File: src/rtl/pipeline_control_unit_pkg.sv
// Shared types for the pipeline stall/flush sequencer: FSM state encoding,
// default timing parameters and the per-stage control bundle.
package pipeline_control_unit_pkg;

    typedef enum logic [2:0] {
        StRun     = 3'd0,
        StMemWait = 3'd1,
        StDrain   = 3'd2,
        StHalted  = 3'd3,
        StError   = 3'd4
    } pcu_state_e;

    localparam int unsigned MemTimeoutDefault  = 15;
    localparam int unsigned DrainCyclesDefault = 3;

    typedef struct packed {
        logic pc_en;
        logic if_id_en;
        logic id_ex_en;
        logic ex_mem_en;
        logic if_id_flush;
        logic id_ex_flush;
        logic mem_wb_bubble;
    } pcu_ctrl_t;

    localparam pcu_ctrl_t CtrlOff    = pcu_ctrl_t'(7'b0000000);
    localparam pcu_ctrl_t CtrlRun    = pcu_ctrl_t'(7'b1111000);
    localparam pcu_ctrl_t CtrlFrozen = pcu_ctrl_t'(7'b0000001);
    localparam pcu_ctrl_t CtrlDrain  = pcu_ctrl_t'(7'b0111110);
    localparam pcu_ctrl_t CtrlBranch = pcu_ctrl_t'(7'b1111110);
    localparam pcu_ctrl_t CtrlBubble = pcu_ctrl_t'(7'b0011010);

    // Branch squashes the stalled instruction, so it outranks the load-use bubble.
    function automatic pcu_ctrl_t run_decode(input logic branch_taken,
                                             input logic hazard_stall);
        pcu_ctrl_t ctrl;
        if (branch_taken) begin
            ctrl = CtrlBranch;
        end else if (hazard_stall) begin
            ctrl = CtrlBubble;
        end else begin
            ctrl = CtrlRun;
        end
        return ctrl;
    endfunction

    function automatic logic counts_stall(input pcu_state_e state);
        return (state == StRun) || (state == StMemWait) || (state == StDrain);
    endfunction

endpackage

File: src/rtl/sat_counter.sv
// Saturating up-counter with asynchronous active-high clear; holds at all-ones.
module sat_counter #(
    parameter int unsigned WIDTH = 16
) (
    input  logic             i_clock,
    input  logic             i_clear,
    input  logic             i_inc,
    output logic [WIDTH-1:0] o_count
);

    logic [WIDTH-1:0] r_count;

    always_ff @(posedge i_clock or posedge i_clear) begin
        if (i_clear) begin
            r_count <= '0;
        end else if (i_inc && (r_count != {WIDTH{1'b1}})) begin
            r_count <= r_count + WIDTH'(1);
        end
    end

    assign o_count = r_count;

endmodule

File: src/rtl/pipeline_control_unit.sv
// Stall/flush sequencer for the 5-stage pipeline: decodes per-stage enables from
// the FSM state and live requests, and tracks memory timeout, HALT drain and stall cycles.
module pipeline_control_unit
    import pipeline_control_unit_pkg::*;
#(
    parameter int unsigned MEM_TIMEOUT  = MemTimeoutDefault,
    parameter int unsigned DRAIN_CYCLES = DrainCyclesDefault,
    parameter int unsigned CNT_WIDTH    = 16
) (
    input  logic                 i_clock,
    input  logic                 i_reset,
    input  logic                 i_hazard_stall,
    input  logic                 i_branch_taken,
    input  logic                 i_mem_req,
    input  logic                 i_mem_ready,
    input  logic                 i_halt_req,
    input  logic                 i_resume,
    output logic                 o_pc_enable,
    output logic                 o_if_id_enable,
    output logic                 o_id_ex_enable,
    output logic                 o_ex_mem_enable,
    output logic                 o_if_id_flush,
    output logic                 o_id_ex_flush,
    output logic                 o_mem_wb_bubble,
    output logic [2:0]           o_state_out,
    output logic [CNT_WIDTH-1:0] o_stall_count,
    output logic                 o_timeout_error
);

    localparam logic [7:0] TimeoutCnt = 8'(MEM_TIMEOUT);
    localparam logic [2:0] DrainInit  = 3'(DRAIN_CYCLES - 1);

    pcu_state_e r_state;
    logic [7:0] r_wait_cnt;
    logic [2:0] r_drain_cnt;
    logic       r_timeout_error;

    pcu_state_e w_state_d;
    logic [7:0] w_wait_d;
    logic [2:0] w_drain_d;
    logic       w_timeout_d;
    pcu_ctrl_t  w_ctrl;
    pcu_ctrl_t  w_ctrl_out;
    logic       w_mem_wait;
    logic       w_stall_inc;

    assign w_mem_wait = i_mem_req && !i_mem_ready;

    always_comb begin
        w_ctrl      = CtrlOff;
        w_state_d   = r_state;
        w_wait_d    = r_wait_cnt;
        w_drain_d   = r_drain_cnt;
        w_timeout_d = r_timeout_error;
        case (r_state)
            StRun: begin
                if (w_mem_wait) begin
                    w_ctrl    = CtrlFrozen;
                    w_state_d = StMemWait;
                    w_wait_d  = 8'd1;
                end else if (i_halt_req) begin
                    w_ctrl    = CtrlDrain;
                    w_state_d = StDrain;
                    w_drain_d = DrainInit;
                end else begin
                    w_ctrl = run_decode(i_branch_taken, i_hazard_stall);
                end
            end
            StMemWait: begin
                if (i_mem_ready) begin
                    w_ctrl    = run_decode(i_branch_taken, i_hazard_stall);
                    w_state_d = StRun;
                    w_wait_d  = 8'd0;
                end else if (r_wait_cnt == TimeoutCnt) begin
                    w_ctrl      = CtrlFrozen;
                    w_state_d   = StError;
                    w_timeout_d = 1'b1;
                end else begin
                    w_ctrl   = CtrlFrozen;
                    w_wait_d = r_wait_cnt + 8'd1;
                end
            end
            StDrain: begin
                // A memory wait freezes the back end too, so the drain count must hold.
                if (w_mem_wait) begin
                    w_ctrl = CtrlFrozen;
                end else begin
                    w_ctrl = CtrlDrain;
                    if (r_drain_cnt == 3'd0) begin
                        w_state_d = StHalted;
                    end else begin
                        w_drain_d = r_drain_cnt - 3'd1;
                    end
                end
            end
            StHalted: begin
                if (i_resume) begin
                    w_state_d = StRun;
                end
            end
            StError: begin
                w_state_d = StError;
            end
            default: begin
                w_state_d = StError;
            end
        endcase
    end

    always_ff @(posedge i_clock or posedge i_reset) begin
        if (i_reset) begin
            r_state         <= StRun;
            r_wait_cnt      <= 8'd0;
            r_drain_cnt     <= 3'd0;
            r_timeout_error <= 1'b0;
        end else begin
            r_state         <= w_state_d;
            r_wait_cnt      <= w_wait_d;
            r_drain_cnt     <= w_drain_d;
            r_timeout_error <= w_timeout_d;
        end
    end

    assign w_stall_inc = !w_ctrl.pc_en && counts_stall(r_state);

    sat_counter #(
        .WIDTH (CNT_WIDTH)
    ) u_stall_counter (
        .i_clock (i_clock),
        .i_clear (i_reset),
        .i_inc   (w_stall_inc),
        .o_count (o_stall_count)
    );

    // Outputs are forced quiet for the whole time reset is held.
    assign w_ctrl_out      = i_reset ? CtrlOff : w_ctrl;
    assign o_pc_enable     = w_ctrl_out.pc_en;
    assign o_if_id_enable  = w_ctrl_out.if_id_en;
    assign o_id_ex_enable  = w_ctrl_out.id_ex_en;
    assign o_ex_mem_enable = w_ctrl_out.ex_mem_en;
    assign o_if_id_flush   = w_ctrl_out.if_id_flush;
    assign o_id_ex_flush   = w_ctrl_out.id_ex_flush;
    assign o_mem_wb_bubble = w_ctrl_out.mem_wb_bubble;
    assign o_state_out     = r_state;
    assign o_timeout_error = r_timeout_error;

endmodule

File: config.mk
export PLATFORM = ihp-sg13g2
export DESIGN_NAME = pipeline_control_unit
export DESIGN_NICKNAME = d
export VERILOG_FILES = /design/src/rtl/pipeline_control_unit_pkg.sv /design/src/rtl/sat_counter.sv /design/src/rtl/pipeline_control_unit.sv
export SDC_FILE = /design/constraint.sdc
export NUM_CORES = 1
export LEC_CHECK = 0
export ABC_AREA = 1
export BUFFER_PORTS_ARGS = -buffer_cell sg13g2_buf_2
export CAP_MARGIN = 20
export CORE_MARGIN = 25
export CORE_UTILIZATION = 45
export DETAILED_ROUTE_END_ITERATION = 10
export MAX_ROUTING_LAYER = Metal4
export PLACE_DENSITY_LB_ADDON = 0.08
export SLEW_MARGIN = 20
export SYNTH_ARGS = -nofsm -noshare
export SYNTH_HDL_FRONTEND = slang
export SYNTH_SLANG_ARGS = --single-unit
File: constraint.sdc
create_clock -name i_clock -period 1.9 [get_ports i_clock]
set_input_delay 0.38 -clock i_clock [delete_from_list [all_inputs] [get_ports i_clock]]
set_output_delay 0.38 -clock i_clock [all_outputs]
set_load 0.05 [all_outputs]
-- Yosys cells after proc, flatten, opt, wreduce, memory -nomap -nowiden
Index checks and enable logic that the tools add are counted.
- add/subtract/negate cells: 3
- multiply operators: 0
- divide/modulo/power cells: 0
- magnitude comparators: 0
- equal/unequal tests: 15
- shift operators: 0
- muxes and demuxes: 24
- bitwise operators: 1
- reduce and logical (&&, ||, !) cells: 15
- operators by type and width (kind ; count):
    2-to-1 mux 7 bit ; 6
    2-to-1 mux 3 bit ; 10
    2-to-1 mux 8 bit ; 3
    case mux 7 bit (3 select lines) ; 1
    adder 16 x 1 -> 16 bit, second input constant ; 1
    inequality test 16 bit, second input constant ; 1
    case mux 8 bit (2 select lines) ; 1
    inequality test 2 bit, second input constant ; 7
    case mux 3 bit (4 select lines) ; 1
    AND reduction 5 bit ; 2
    inequality test 3 bit, second input constant ; 3
    adder 8 x 1 -> 8 bit, second input constant ; 1
    equality test 8 x 4 -> 1 bit, second input constant ; 1
    equality test 3 x 2 -> 1 bit, second input constant ; 2
    zero test 3 bit ; 2
    2-to-1 mux 6 bit ; 1
    case mux 3 bit (2 select lines) ; 1
    AND reduction 3 bit ; 2
    nonzero test 2 bit ; 2
    equality test 3 x 1 -> 1 bit, second input constant ; 1
    logical AND 1 bit ; 3
    subtractor 3 x 1 -> 3 bit, second input constant ; 1
    zero test 1 bit ; 2
    logical OR 1 bit ; 2
    NOT 1 bit ; 1
- register bits: 31
- latch bits: 0
- memory bits (writable): 0
- memory bits (read-only): 0
- input port bits: 8
- output and inout bits: 27
- word-level logic and storage cells: 63
- memories kept: 0

-- Longest topological paths before layout
Gate-level depths: netlist of the first run.
- depth after elaboration: 8
- mapped depth: 12
- gate-level depth less buffers: 12

-- Cells and area by module
A second synthesis of the first run with hierarchy kept.
- cell total of the unflattened synthesis: 239
- area, all modules: 3323.9 um^2
- modules (own cells, without submodules) (module ; instances ; cells an instance ; area each (um^2) ; sequential area each (um^2)):
    pipeline_control_unit ; 1 ; 132 ; 1691.0 ; 734.8
    sat_counter ; 1 ; 107 ; 1633.0 ; 783.8

-- Worst setup path after synthesis of the first run
Ideal clock, no wire load.
- path type: register to output
- start: register r_state[2], in the netlist o_state_out[2]
- end: output o_id_ex_flush
- data arrival time: 1414 ps
- data required time: 1520 ps
- setup slack: 106 ps
- stages on the path, launching flop included: 7
- path buffers: 0
- cells stage by stage: dfrbpq_1 -> nor2_1 -> inv_1 -> nor2_1 -> nor2_1 -> nor2_1 -> a21o_1
- cells in the longest elaborated chain, start to end: 3
- elaborated cells between the ends (all ways): 5
- classes of those cells: 2 x eq/ne; 2 x mux; 1 x reduce/logical
- ends and longest elaborated chain (what ; line ; RTL):
    from (decl) ; pipeline_control_unit.sv:33 ; pcu_state_e r_state;
    from (signal assigned) ; pipeline_control_unit.sv:112 ; r_state <= StRun;
    from (signal assigned) ; pipeline_control_unit.sv:117 ; r_state <= w_state_d;
    equality test 3 x 2 -> 1 bit (tied with other cells) ; pipeline_control_unit.sv:55 ; case (r_state)
    case mux 7 bit (3 select lines) * ; pipeline_control_unit.sv:55 ;
    2-to-1 mux 7 bit * ; pipeline_control_unit.sv:136 ; assign w_ctrl_out = i_reset ? CtrlOff : w_ctrl;
    to (decl) ; pipeline_control_unit.sv:23 ; output logic o_id_ex_flush,
Every way passes the cells marked *; elsewhere a longest branch is shown, timed or not.

-- Worst setup path in the final report of the first run
- start: register r_state[0], in the netlist o_state_out[0]
- end: output o_id_ex_flush
Same word-level chain as after synthesis.

==> results by group, run 1 <==
Detailed routing
  • Total vias in the final route: 1,337
  • Drt wl/cell: 20.5 um
  • Drt drc: 0
  • DRT iter0 DRCs: 57
  • Vias per std cell: 5.35
  • Pre-antenna DRT Iters: 4
  • Wirelength, routed: 5.13 mm
  • Antenna viol nets, final: 0
  • Metal2 wire length: 2.96 mm
  • Routed Metal3 length: 2.15 mm
  • WL Metal4: 20 um

Worst setup path
  • Critical Path Fanout Max: 5
  • R2r endpoint: u_stall_counter.o_count[4]
  • Worst path required time: 1520 ps
  • Critical path data arrival time: 1340 ps
  • CP Launch Type: flop
  • FF-to-FF path depth: 10
  • R2r startpoint: u_stall_counter.o_count[0]
  • Setup CP Type: flop to primary output
  • Worst setup EP type: primary output
  • R2r setup slk: 260 ps

Power
  • Sequential share of power: 0.714
  • Sw Ratio: 0.136
  • Leak pwr: 176 nW
  • Max IR drop VDD: 4210 uV
  • Power, Total: 1.21 mW
  • Total power per unit cell area: 349 mW/mm^2
  • Clock network power share: 0.263
  • Comb power frac: 0.023
  • Net Switching: 0.165 mW
  • Internal: 1.05 mW

Timing
  • Pins over their fanout limit: 0
  • Setup ws final: 184 ps
  • Setup violators final: 0
  • Relative slew slack: 0.890
  • Worst Max-Slew Pin Slew: 275 ps
  • Worst clock skew: 3.56 ps
  • Final Max Tran Viols: 0
  • Count of final hold-check violations: 0
  • Fmax: 583 MHz
  • Final critical-path required period: 1720 ps
  • Final TNS setup: 0 ps
  • RSZ-0062 raised after global routing: false
  • Hold Slack: 284 ps
  • Fin crit share: 0.903

Logic synthesis
  • Post-synthesis xor/xnor area fraction: 0.0693
  • Yosys reg bits: 31
  • Mapped Area: 0.00293 mm^2
  • Ys Warns: 1
  • Synth cell types: 23
  • Average cell area after synthesis: 14.9 um^2
  • Mapped Cells: 197
  • Post-synthesis compound-gate area fraction: 0.0897
  • Largest family of logic cells by synthesized area: simple AND/OR/NAND/NOR gates
  • Post-Syn Nets: 205
  • Mux share of post-synthesis cell area: 0
  • Seq/Total Area, Yosys: 0.518
  • Simple-Gate Fraction of Synth Area: 0.267

GRT
  • Total congestion overflow: 0
  • Number of global-route vias before repair: 1,439
  • First-pass GRT wire length: 8.37 mm
  • Tot GR Track Use: 0.0598
  • Largest net degree at the start of global routing: 9
  • Initial antenna violation count: 0

Clock network
  • Post-CTS setup buffer count: 0
  • Hold buffers post-CTS: 0
  • CTS tree: built
  • Clk sinks: 31
  • Clock Tree Buf Depth: 2
  • Root Buffer: buf_4
  • Gates resized, CTS repair: 0
  • Clock insertion delay at the later pin of the skew report: 210 ps
  • H-tree levels: 3
  • Clock transition at path regs: 40 ps
  • Num CTS Buffers: 9

Final layout
  • Ant diodes: 0
  • Nets@finish: 259
  • Layout area overhead: 18.4%
  • Layout cell share with drive strength beyond 1: 0.196
  • Design Area, Final: 0.00347 mm^2
  • FILL cells: 348

Floorplanning
  • DIE AREA: 0.0171 mm^2
  • Starting Density: 0.484
  • Core Box Area: 0.00606 mm^2
  • Die Y: 131 um
  • Die width: 131 um
  • FP Rows: 20
  • I/O Pins: 35
  • Tapcell Cnt: 0

Placed design
  • Placer's final routability congestion estimate: 0.569
  • HPWL Detailed: 4.15 mm
  • I/O Buffers: 34
  • Post-place setup slack: 176 ps
  • Placed cell area: 0.00332 mm^2

Hold path
  • Hold Path End: r_drain_cnt[2]
  • Critical hold path startpoint: r_drain_cnt[2]
  • Worst Hold Path Cells: 1
  • HP Class: flop to flop

Status
  • Status: finished clean

Flow run
  • Max_cap viols: 0
power by group through the flow:
stage	registers, mW	logic, mW	clock network (mW)
after floorplan	0.879	0.0107	0
after global placement	0.874	0.0280	0
after detailed placement	0.875	0.0287	0
after CTS	0.865	0.0288	0.330
after global routing	0.865	0.0318	0.355
final	0.866	0.0280	0.318
logic make-up after synthesis:
group,after synthesis
simple gates,95
flops,31
buf+inv,29
compound gates,28
xor+xnor,14
routing by layer:
metal   GRT usage  vias to the layer above  part of all wire
Metal5          -                        -                 0
Metal4          0                        0            0.0039
Metal3     0.0687                       11              0.42
Metal2      0.108                      563              0.58
Metal1          -                      763                 -
worst max-delay path: stages, from the launching register on:
cell	delay (ps)
dfrbpq_1	220
nor2_1	140
inv_1	90
nor2_1	210
nor2_1	90
nor2_1	110
a21o_1	130
buf_2	150
flip-flops by register name, indices dropped and copies added (netlist names):
| register | cells |
|---|---|
| u_stall_counter.o_count | 16 |
| r_wait_cnt | 8 |
| o_state_out | 3 |
| r_drain_cnt | 3 |
| o_timeout_error | 1 |
through the flow:
stage / utilization / cells
4_1_cts: 0.570 / 247
5_1_grt: 0.573 / 250
2_1_floorplan: - / 197
3_3_place_gp: 0.547 / 237
3_5_place_dp: 0.547 / 237
6_report: 0.573 / 250
synth_stat cells, drive strengths merged:
| cell | n | share of area |
|---|---|---|
| dfrbpq | 31 | 0.52 |
| nand3 | 5 | 0.015 |
| nor2 | 30 | 0.074 |
| nand4 | 3 | 0.011 |
| nand2b | 6 | 0.019 |
| nor2b | 5 | 0.015 |
| nand3b | 1 | 0.0043 |
| nor4 | 1 | 0.0037 |
| inv | 26 | 0.048 |
| a21o | 1 | 0.0043 |
| and2 | 2 | 0.0062 |
| a21oi | 8 | 0.025 |
| buf | 3 | 0.0087 |
| xnor2 | 12 | 0.059 |
| a221oi | 1 | 0.0049 |
| nand2 | 30 | 0.075 |
| or2 | 1 | 0.0031 |
| xor2 | 2 | 0.0099 |
| o21ai | 18 | 0.056 |
| nor3 | 11 | 0.039 |
final cells by class:
cell class	instances	area, um^2	area share
repair buffers	46	430	0.124
multi-input cells	137	1250	0.359
flip-flops and latches	31	1520	0.437
inverters	26	142	0.0407
clock buffers	9	131	0.0376
clock inverters	1	5.44	0.00157
worst max path at each step:
stage / start / cells after the start / slack, ps / end
after floorplan: o_state_out[2] / 6 / 110 / o_id_ex_flush
after global placement: u_stall_counter.o_count[0] / 10 / 280 / u_stall_counter.o_count[6]
after detailed placement: u_stall_counter.o_count[0] / 10 / 180 / u_stall_counter.o_count[4]
after CTS: u_stall_counter.o_count[0] / 10 / 150 / u_stall_counter.o_count[4]
after global routing: u_stall_counter.o_count[0] / 10 / 60 / u_stall_counter.o_count[1]
final: o_state_out[0] / 7 / 180 / o_id_ex_flush
layout by cell type, fill, tap and decap left out:
master and instances:
nor3_2 2, nor2b_1 5, nand2b_1 6, inv_1 27
nor2_1 30, buf_8 2, xnor2_1 12, nand3_1 5
a21o_1 1, buf_1 9, and2_1 2, o21ai_1 18
nand4_1 3, nand2_2 1, dfrbpq_1 31, nand2_1 29
a21oi_1 8, nor4_1 1, a221oi_1 1, buf_2 35
or2_1 1, buf_4 9, nand3b_1 1, nor3_1 9
xor2_1 2
Power figures use the tool's default switching activity.
==> inputs of run 2 (changes only) <==
BUFFER_PORTS_ARGS = -buffer_cell sg13g2_buf_1   (was -buffer_cell sg13g2_buf_2)
RECOVER_POWER = 25   (was not set)
==> run 2 against run 1 <==
Combinational power down 8.2%; highest routed layer unchanged; first-iteration DRC count up 26%; clock skew up 1.7 ps; hold slack worse by 1.3 ps; flip-flop and latch count unchanged; die area unchanged; largest cell class unchanged.
==> results by group, run 2 (synthesis gave the netlist of run 1 again) <==
Status
  • Status: finished clean (unchanged)

Worst setup path
  • Worst setup EP type: primary output (unchanged)
  • Setup CP Type: flop to primary output (unchanged)
  • Critical Path Fanout Max: 5 (unchanged)
  • CP Launch Type: flop (unchanged)
  • Slowest stage delay, CP: 220 ps (about the same)
  • FF-to-FF path depth: 9 (was 10)
  • Crit path buf inv count: 2 (unchanged)
  • Top delay family on crit path: simple AND/OR/NAND/NOR gates (unchanged)
  • Most frequent CP cell: nor2_1 (unchanged)
  • Crit path depth: 7 (unchanged)
  • Critical path data arrival time: 1300 ps (was 1340 ps)
  • CP Cell Sequence: nor2_1 -> inv_1 -> nor2_1 -> nor2_1 -> nor2_1 -> a21o_1 -> buf_2 (unchanged)
  • Worst path required time: 1520 ps (about the same)
  • Slowest cell on the critical path: dfrbpq_1 (unchanged)

Floorplanning
  • Tapcell Cnt: 0 (unchanged)
  • FP Rows: 20 (unchanged)
  • Starting Density: 0.484 (unchanged)
  • DIE AREA: 0.0171 mm^2 (unchanged)
  • Die Y: 131 um (unchanged)
  • Core Box Area: 0.00606 mm^2 (unchanged)
  • I/O Pins: 35 (unchanged)
  • Die width: 131 um (unchanged)

Power
  • Total power per unit cell area: 363 mW/mm^2 (was 349 mW/mm^2)
  • Power, Total: 1.22 mW (was 1.21 mW)
  • Max IR drop VDD: 2860 uV (was 4210 uV)
  • Leak pwr: 178 nW (was 176 nW)

GRT
  • Number of global-route vias before repair: 1,412 (was 1,439)
  • Largest net degree at the start of global routing: 9 (unchanged)
  • First-pass GRT wire length: 8.63 mm (was 8.37 mm)
  • Tot GR Track Use: 0.0631 (was 0.0598)
  • Initial antenna violation count: 0 (unchanged)
  • Total congestion overflow: 0 (unchanged)

Timing
  • Count of final hold-check violations: 0 (unchanged)
  • Fin crit share: 0.885 (was 0.903)
  • Relative slew slack: 0.895 (was 0.890)
  • Fmax: 594 MHz (was 583 MHz)
  • Worst clock skew: 5.23 ps (was 3.56 ps)
  • Setup ws final: 218 ps (was 184 ps)
  • Hold Slack: 283 ps (was 284 ps)
  • Final Max Tran Viols: 0 (unchanged)
  • Final critical-path required period: 1680 ps (was 1720 ps)
  • Worst Max-Slew Pin Slew: 263 ps (was 275 ps)
  • Final TNS setup: 0 ps (unchanged)
  • RSZ-0062 raised after global routing: false (unchanged)
  • Setup violators final: 0 (unchanged)
  • Pins over their fanout limit: 0 (unchanged)

Clock network
  • Root Buffer: buf_4 (unchanged)
  • Gates resized, CTS repair: 0 (unchanged)
  • H-tree levels: 3 (unchanged)
  • Clk sinks: 31 (unchanged)
  • Num CTS Buffers: 9 (unchanged)
  • Post-CTS setup buffer count: 0 (unchanged)
  • Clock transition at path regs: 40 ps (about the same)
  • CTS tree: built (unchanged)
  • Hold buffers post-CTS: 0 (unchanged)
  • Clock insertion delay at the later pin of the skew report: 220 ps (was 210 ps)
  • Clock Tree Buf Depth: 2 (unchanged)

Detailed routing
  • Total vias in the final route: 1,340 (was 1,337)
  • Routed Metal3 length: 2.08 mm (was 2.15 mm)
  • Drt wl/cell: 21.1 um (was 20.5 um)
  • Metal2 wire length: 2.92 mm (was 2.96 mm)
  • Wirelength, routed: 5.22 mm (was 5.13 mm)
  • Antenna viol nets, final: 0 (unchanged)
  • DRT iter0 DRCs: 72 (was 57)
  • Vias per std cell: 5.43 (was 5.35)
  • WL Metal4: 214 um (was 20 um)
  • Pre-antenna DRT Iters: 4 (unchanged)
  • Drt drc: 0 (unchanged)

Final layout
  • Final core utilization: 0.554 (was 0.573)
  • Area of the multi-input gates: 0.00125 mm^2 (unchanged)
  • Most frequent cells in the layout: buf_1, dfrbpq_1, nor2_1, nand2_1, inv_1 (was buf_2, dfrbpq_1, nor2_1, nand2_1, inv_1)
  • Nets@finish: 256 (was 259)
  • Layout cell share with drive strength beyond 1: 0.0567 (was 0.196)
  • Register area: 0.00152 mm^2 (unchanged)
  • Commonest non-fill, non-tap cell in the layout: buf_1 (was buf_2)
  • Ant diodes: 0 (unchanged)
  • Max FFs per register: 16 (unchanged)
  • Layout area overhead: 14.5% (was 18.4%)
  • Design Area, Final: 0.00336 mm^2 (was 0.00347 mm^2)
  • Non-Filler Instances: 247 (was 250)
  • FILL cells: 356 (was 348)

Flow run
  • Max_cap viols: 0 (unchanged)

Placed design
  • Dpl cells: 237 (unchanged)
  • I/O Buffers: 34 (unchanged)
  • HPWL Detailed: 4.16 mm (was 4.15 mm)
  • Placed cell area: 0.00322 mm^2 (was 0.00332 mm^2)
  • Post-place setup slack: 226 ps (was 176 ps)
  • Placer's final routability congestion estimate: 0.574 (was 0.569)

Hold path
  • Worst Hold Path Cells: 1 (unchanged)
  • HP Class: flop to flop (unchanged)
[run 2: changes by cell type in the layout (fill, tap and decap cells not counted)]
cell	change
buf_1	+32
buf_8	-2
buf_2	-33
[run 2: layout make-up]
cell class | instances | area share
flip-flops and latches | 31 | 0.452
inverters | 26 | 0.0421
repair buffers | 43 | 0.0940
clock buffers | 9 | 0.0389
multi-input cells | 137 | 0.371
clock inverters | 1 | 0.00162
[run 2: path summary, 6_finish.rpt]
check	startpoint	endpoint	slack, ps
setup reg to reg	u_stall_counter.o_count[0]	u_stall_counter.o_count[0]	250
hold reg to reg	o_timeout_error	o_timeout_error	280
setup / recovery	o_state_out[0]	o_id_ex_flush	220
min in group asynchronous	i_reset	u_stall_counter.o_count[4]	580
hold / removal	o_timeout_error	o_timeout_error	280
max in group asynchronous	i_reset	u_stall_counter.o_count[14]	920
[run 2: report_power, final]
part | switching [mW] | internal, mW | total [mW]
clock network | 0.155 | 0.174 | 0.330
registers | 0.00209 | 0.863 | 0.865
logic | 0.0191 | 0.00657 | 0.0257
[run 2: metal layers]
layer   part of all wire  up-vias  track usage
Metal5                 0        -            -
Metal4             0.041        0      0.00315
Metal3              0.40       24       0.0675
Metal2              0.56      562        0.117
Metal1                 -      754            -
==> inputs of run 3 (changes only) <==
ABC_AREA = not set   (was 1)
==> run 3 against run 2 <==
Synthesized cell count fell by 4.1%; global-route usage grew 0.41 points; combinational power grew to 25 times the previous value; clock power barely moved; flip-flop and latch count unchanged; register-to-register slack better by 170 ps; via count rose by 9.1%; non-clock buffer count unchanged; hold slack got worse by 3.8 ps; critical path type unchanged; critical endpoint unchanged.
==> results by group, run 3 <==
Status
  • Status: finished clean (unchanged)

Floorplanning
  • Core Box Area: 0.00655 mm^2 (was 0.00606 mm^2)
  • I/O Pins: 35 (unchanged)
  • Starting Density: 0.476 (was 0.484)
  • Tapcell Cnt: 0 (unchanged)
  • Die width: 133 um (was 131 um)
  • Die Y: 133 um (was 131 um)
  • DIE AREA: 0.0178 mm^2 (was 0.0171 mm^2)
  • FP Rows: 21 (was 20)

Final layout
  • Commonest non-fill, non-tap cell in the layout: buf_1 (unchanged)
  • Layout area overhead: 11.9% (was 14.5%)
  • Ant diodes: 0 (unchanged)
  • Max FFs per register: 16 (unchanged)
  • FILL cells: 383 (was 356)
  • Nets@finish: 244 (was 256)
  • Layout cell share with drive strength beyond 1: 0.0596 (was 0.0567)
  • Final core utilization: 0.533 (was 0.554)
  • Most frequent cells in the layout: buf_1, dfrbpq_1, nor2_1, nand2_1 (was buf_1, dfrbpq_1, nor2_1, nand2_1, inv_1)

Power
  • Power, Total: 2.13 mW (was 1.22 mW)
  • Leak pwr: 202 nW (was 178 nW)
  • Max IR drop VDD: 3420 uV (was 2860 uV)
  • Total power per unit cell area: 610 mW/mm^2 (was 363 mW/mm^2)

Logic synthesis
  • Ys flop type: dfrbpq_1 (unchanged)
  • Largest cells by area after synthesis: dfrbpq_1, xor2_1, nor2_1 (was dfrbpq_1, nor2_1, nand2_1)
  • Seq/Total Area, Yosys: 0.486 (was 0.518)
  • Ys Warns: 1 (unchanged)
  • Most common cell in the netlist: dfrbpq_1 (unchanged)
  • Post-synth top area share: 0.486 (was 0.518)
  • Yosys reg bits: 31 (unchanged)
  • Mux share of post-synthesis cell area: 0.0349 (was 0)
  • List of most frequent post-synthesis cells: dfrbpq_1, nor2_1, nand2_1, and2_1, nand3_1 (was dfrbpq_1, nor2_1, nand2_1, inv_1, o21ai_1)
  • Post-synth top area cell: dfrbpq_1 (unchanged)
  • Post-synthesis compound-gate area fraction: 0.0866 (was 0.0897)
  • Mapped Cells: 189 (was 197)
  • Post-synthesis xor/xnor area fraction: 0.0790 (was 0.0693)
  • Average cell area after synthesis: 16.5 um^2 (was 14.9 um^2)
  • Largest family of logic cells by synthesized area: simple AND/OR/NAND/NOR gates (unchanged)
  • Post-Syn Nets: 197 (was 205)
  • Simple-Gate Fraction of Synth Area: 0.271 (was 0.267)
  • Synth cell types: 30 (was 23)
  • Mapped Area: 0.00312 mm^2 (was 0.00293 mm^2)

Clock network
  • CTS tree: built (unchanged)
  • Gates resized, CTS repair: 0 (unchanged)
  • Clock Tree Buf Depth: 2 (unchanged)
  • Num CTS Buffers: 9 (unchanged)
  • Clock insertion delay at the later pin of the skew report: 230 ps (was 220 ps)
  • Hold buffers post-CTS: 0 (unchanged)
  • Root Buffer: buf_4 (unchanged)
  • Clk sinks: 31 (unchanged)
  • H-tree levels: 3 (unchanged)
  • Post-CTS setup buffer count: 0 (unchanged)
  • Clock transition at path regs: 50 ps (was 40 ps)

Timing
  • Setup violators final: 0 (unchanged)
  • Final critical-path required period: 1770 ps (was 1680 ps)
  • Final Max Tran Viols: 0 (unchanged)
  • RSZ-0062 raised after global routing: false (unchanged)
  • Relative slew slack: 0.859 (was 0.895)
  • Worst clock skew: 10.1 ps (was 5.23 ps)
  • Pins over their fanout limit: 0 (unchanged)
  • Fmax: 564 MHz (was 594 MHz)
  • Fin crit share: 0.933 (was 0.885)
  • Worst Max-Slew Pin Slew: 353 ps (was 263 ps)
  • Final TNS setup: 0 ps (unchanged)
  • Count of final hold-check violations: 0 (unchanged)

Worst setup path
  • Slowest cell on the critical path: dfrbpq_1 (unchanged)
  • Worst path required time: 1520 ps (about the same)
  • Most frequent CP cell: a21o_1 (was nor2_1)
  • Crit path buf inv count: 1 (was 2)
  • Critical Path Fanout Max: 8 (was 5)
  • Worst setup EP type: primary output (unchanged)
  • R2r startpoint: o_state_out[1] (was u_stall_counter.o_count[0])
  • Critical path data arrival time: 1390 ps (was 1300 ps)
  • CP Launch Type: flop (unchanged)
  • CP Cell Sequence: nor2_1 -> nand2_1 -> a21o_1 -> a21oi_1 -> a21o_1 -> buf_1 (was nor2_1 -> inv_1 -> nor2_1 -> nor2_1 -> nor2_1 -> a21o_1 -> buf_2)
  • Setup CP Type: flop to primary output (unchanged)
  • Crit path from: o_state_out[2] (was o_state_out[0])
  • Slowest stage delay, CP: 250 ps (was 220 ps)
  • Top delay family on crit path: simple AND/OR/NAND/NOR gates (unchanged)

Placed design
  • I/O Buffers: 34 (unchanged)
  • HPWL Detailed: 4.48 mm (was 4.16 mm)
  • Placer's final routability congestion estimate: 0.583 (was 0.574)

Detailed routing
  • Routed Metal3 length: 2.35 mm (was 2.08 mm)
  • Pre-antenna DRT Iters: 4 (unchanged)
  • Vias per std cell: 6.22 (was 5.43)
  • Antenna viol nets, final: 0 (unchanged)
  • Drt wl/cell: 24.3 um (was 21.1 um)
  • Total vias in the final route: 1,462 (was 1,340)
  • Metal2 wire length: 3.17 mm (was 2.92 mm)
  • Wirelength, routed: 5.70 mm (was 5.22 mm)
  • WL Metal4: 187 um (was 214 um)
  • Max Used Layer: Metal4 (unchanged)
  • DRT iter0 DRCs: 173 (was 72)
  • Drt drc: 0 (unchanged)

GRT
  • Largest net degree at the start of global routing: 9 (unchanged)
  • Total congestion overflow: 0 (unchanged)
  • First-pass GRT wire length: 9.48 mm (was 8.63 mm)
  • Tot GR Track Use: 0.0673 (was 0.0631)
  • Number of global-route vias before repair: 1,543 (was 1,412)
  • Initial antenna violation count: 0 (unchanged)

Hold path
  • HP Class: flop to flop (unchanged)
  • Critical hold path startpoint: r_drain_cnt[2] (was o_timeout_error)

Flow run
  • Max_cap viols: 0 (unchanged)
-- run 3: changes by cell type after synthesis, moves of 6 or more --
cell	before	now
nand2_1	29	13
nand4_1	3	10
nand3_1	5	11
xor2_1	2	10
inv_1	26	9
and2_1	2	11
nor2_1	30	16
o21ai_1	18	10
mux2_1	0	6
-- run 3: kinds of logic after synthesis --
family	after synthesis
simple gates	93
mux	6
compound gates	26
flops	31
buf+inv	16
xor+xnor	17
-- run 3: metal layers --
layer   up-vias  global-route usage
Metal4        0                   0
Metal1      769                   -
Metal2      664               0.132
Metal5        -                   -
Metal3       29              0.0694
-- run 3: layout make-up --
cell class                      count  area [um^2]  area share
Clock buffer                        9          131      0.0374
Multi-Input combinational cell    142         1480       0.422
Inverter                            9         49.0      0.0140
Sequential cell                    31         1520       0.435
Timing Repair Buffer               43          316      0.0903
Clock inverter                      1         5.44     0.00156
-- run 3: power by group --
part / switching (mW) / total [mW] / internal [mW]
combinational: 0.444 / 0.641 / 0.198
clock: 0.158 / 0.333 / 0.174
sequential: 0.0946 / 1.16 / 1.06
-- run 3: final timing paths --
path	slack (ps)	to	cells past startpoint
max	130	o_id_ex_flush	6
min	280	r_drain_cnt[2]	1
max reg2reg	420	u_stall_counter.o_count[3]	7
min reg2reg	280	r_drain_cnt[2]	1
max in group asynchronous	1010	u_stall_counter.o_count[8]	3
min in group asynchronous	590	r_drain_cnt[2]	2
-- run 3: metrics by stage --
step / cell area (um^2) / hold slack, ps / cells / worst slack (ps)
after global routing: 3490 / 290 / 235 / 0.0833
after floorplan: 3120 / 254 / 189 / 30.2
after CTS: 3490 / 282 / 235 / 103
after global placement: 3350 / 265 / 225 / 266
after detailed placement: 3350 / 269 / 225 / 226
final: 3490 / 279 / 235 / 127
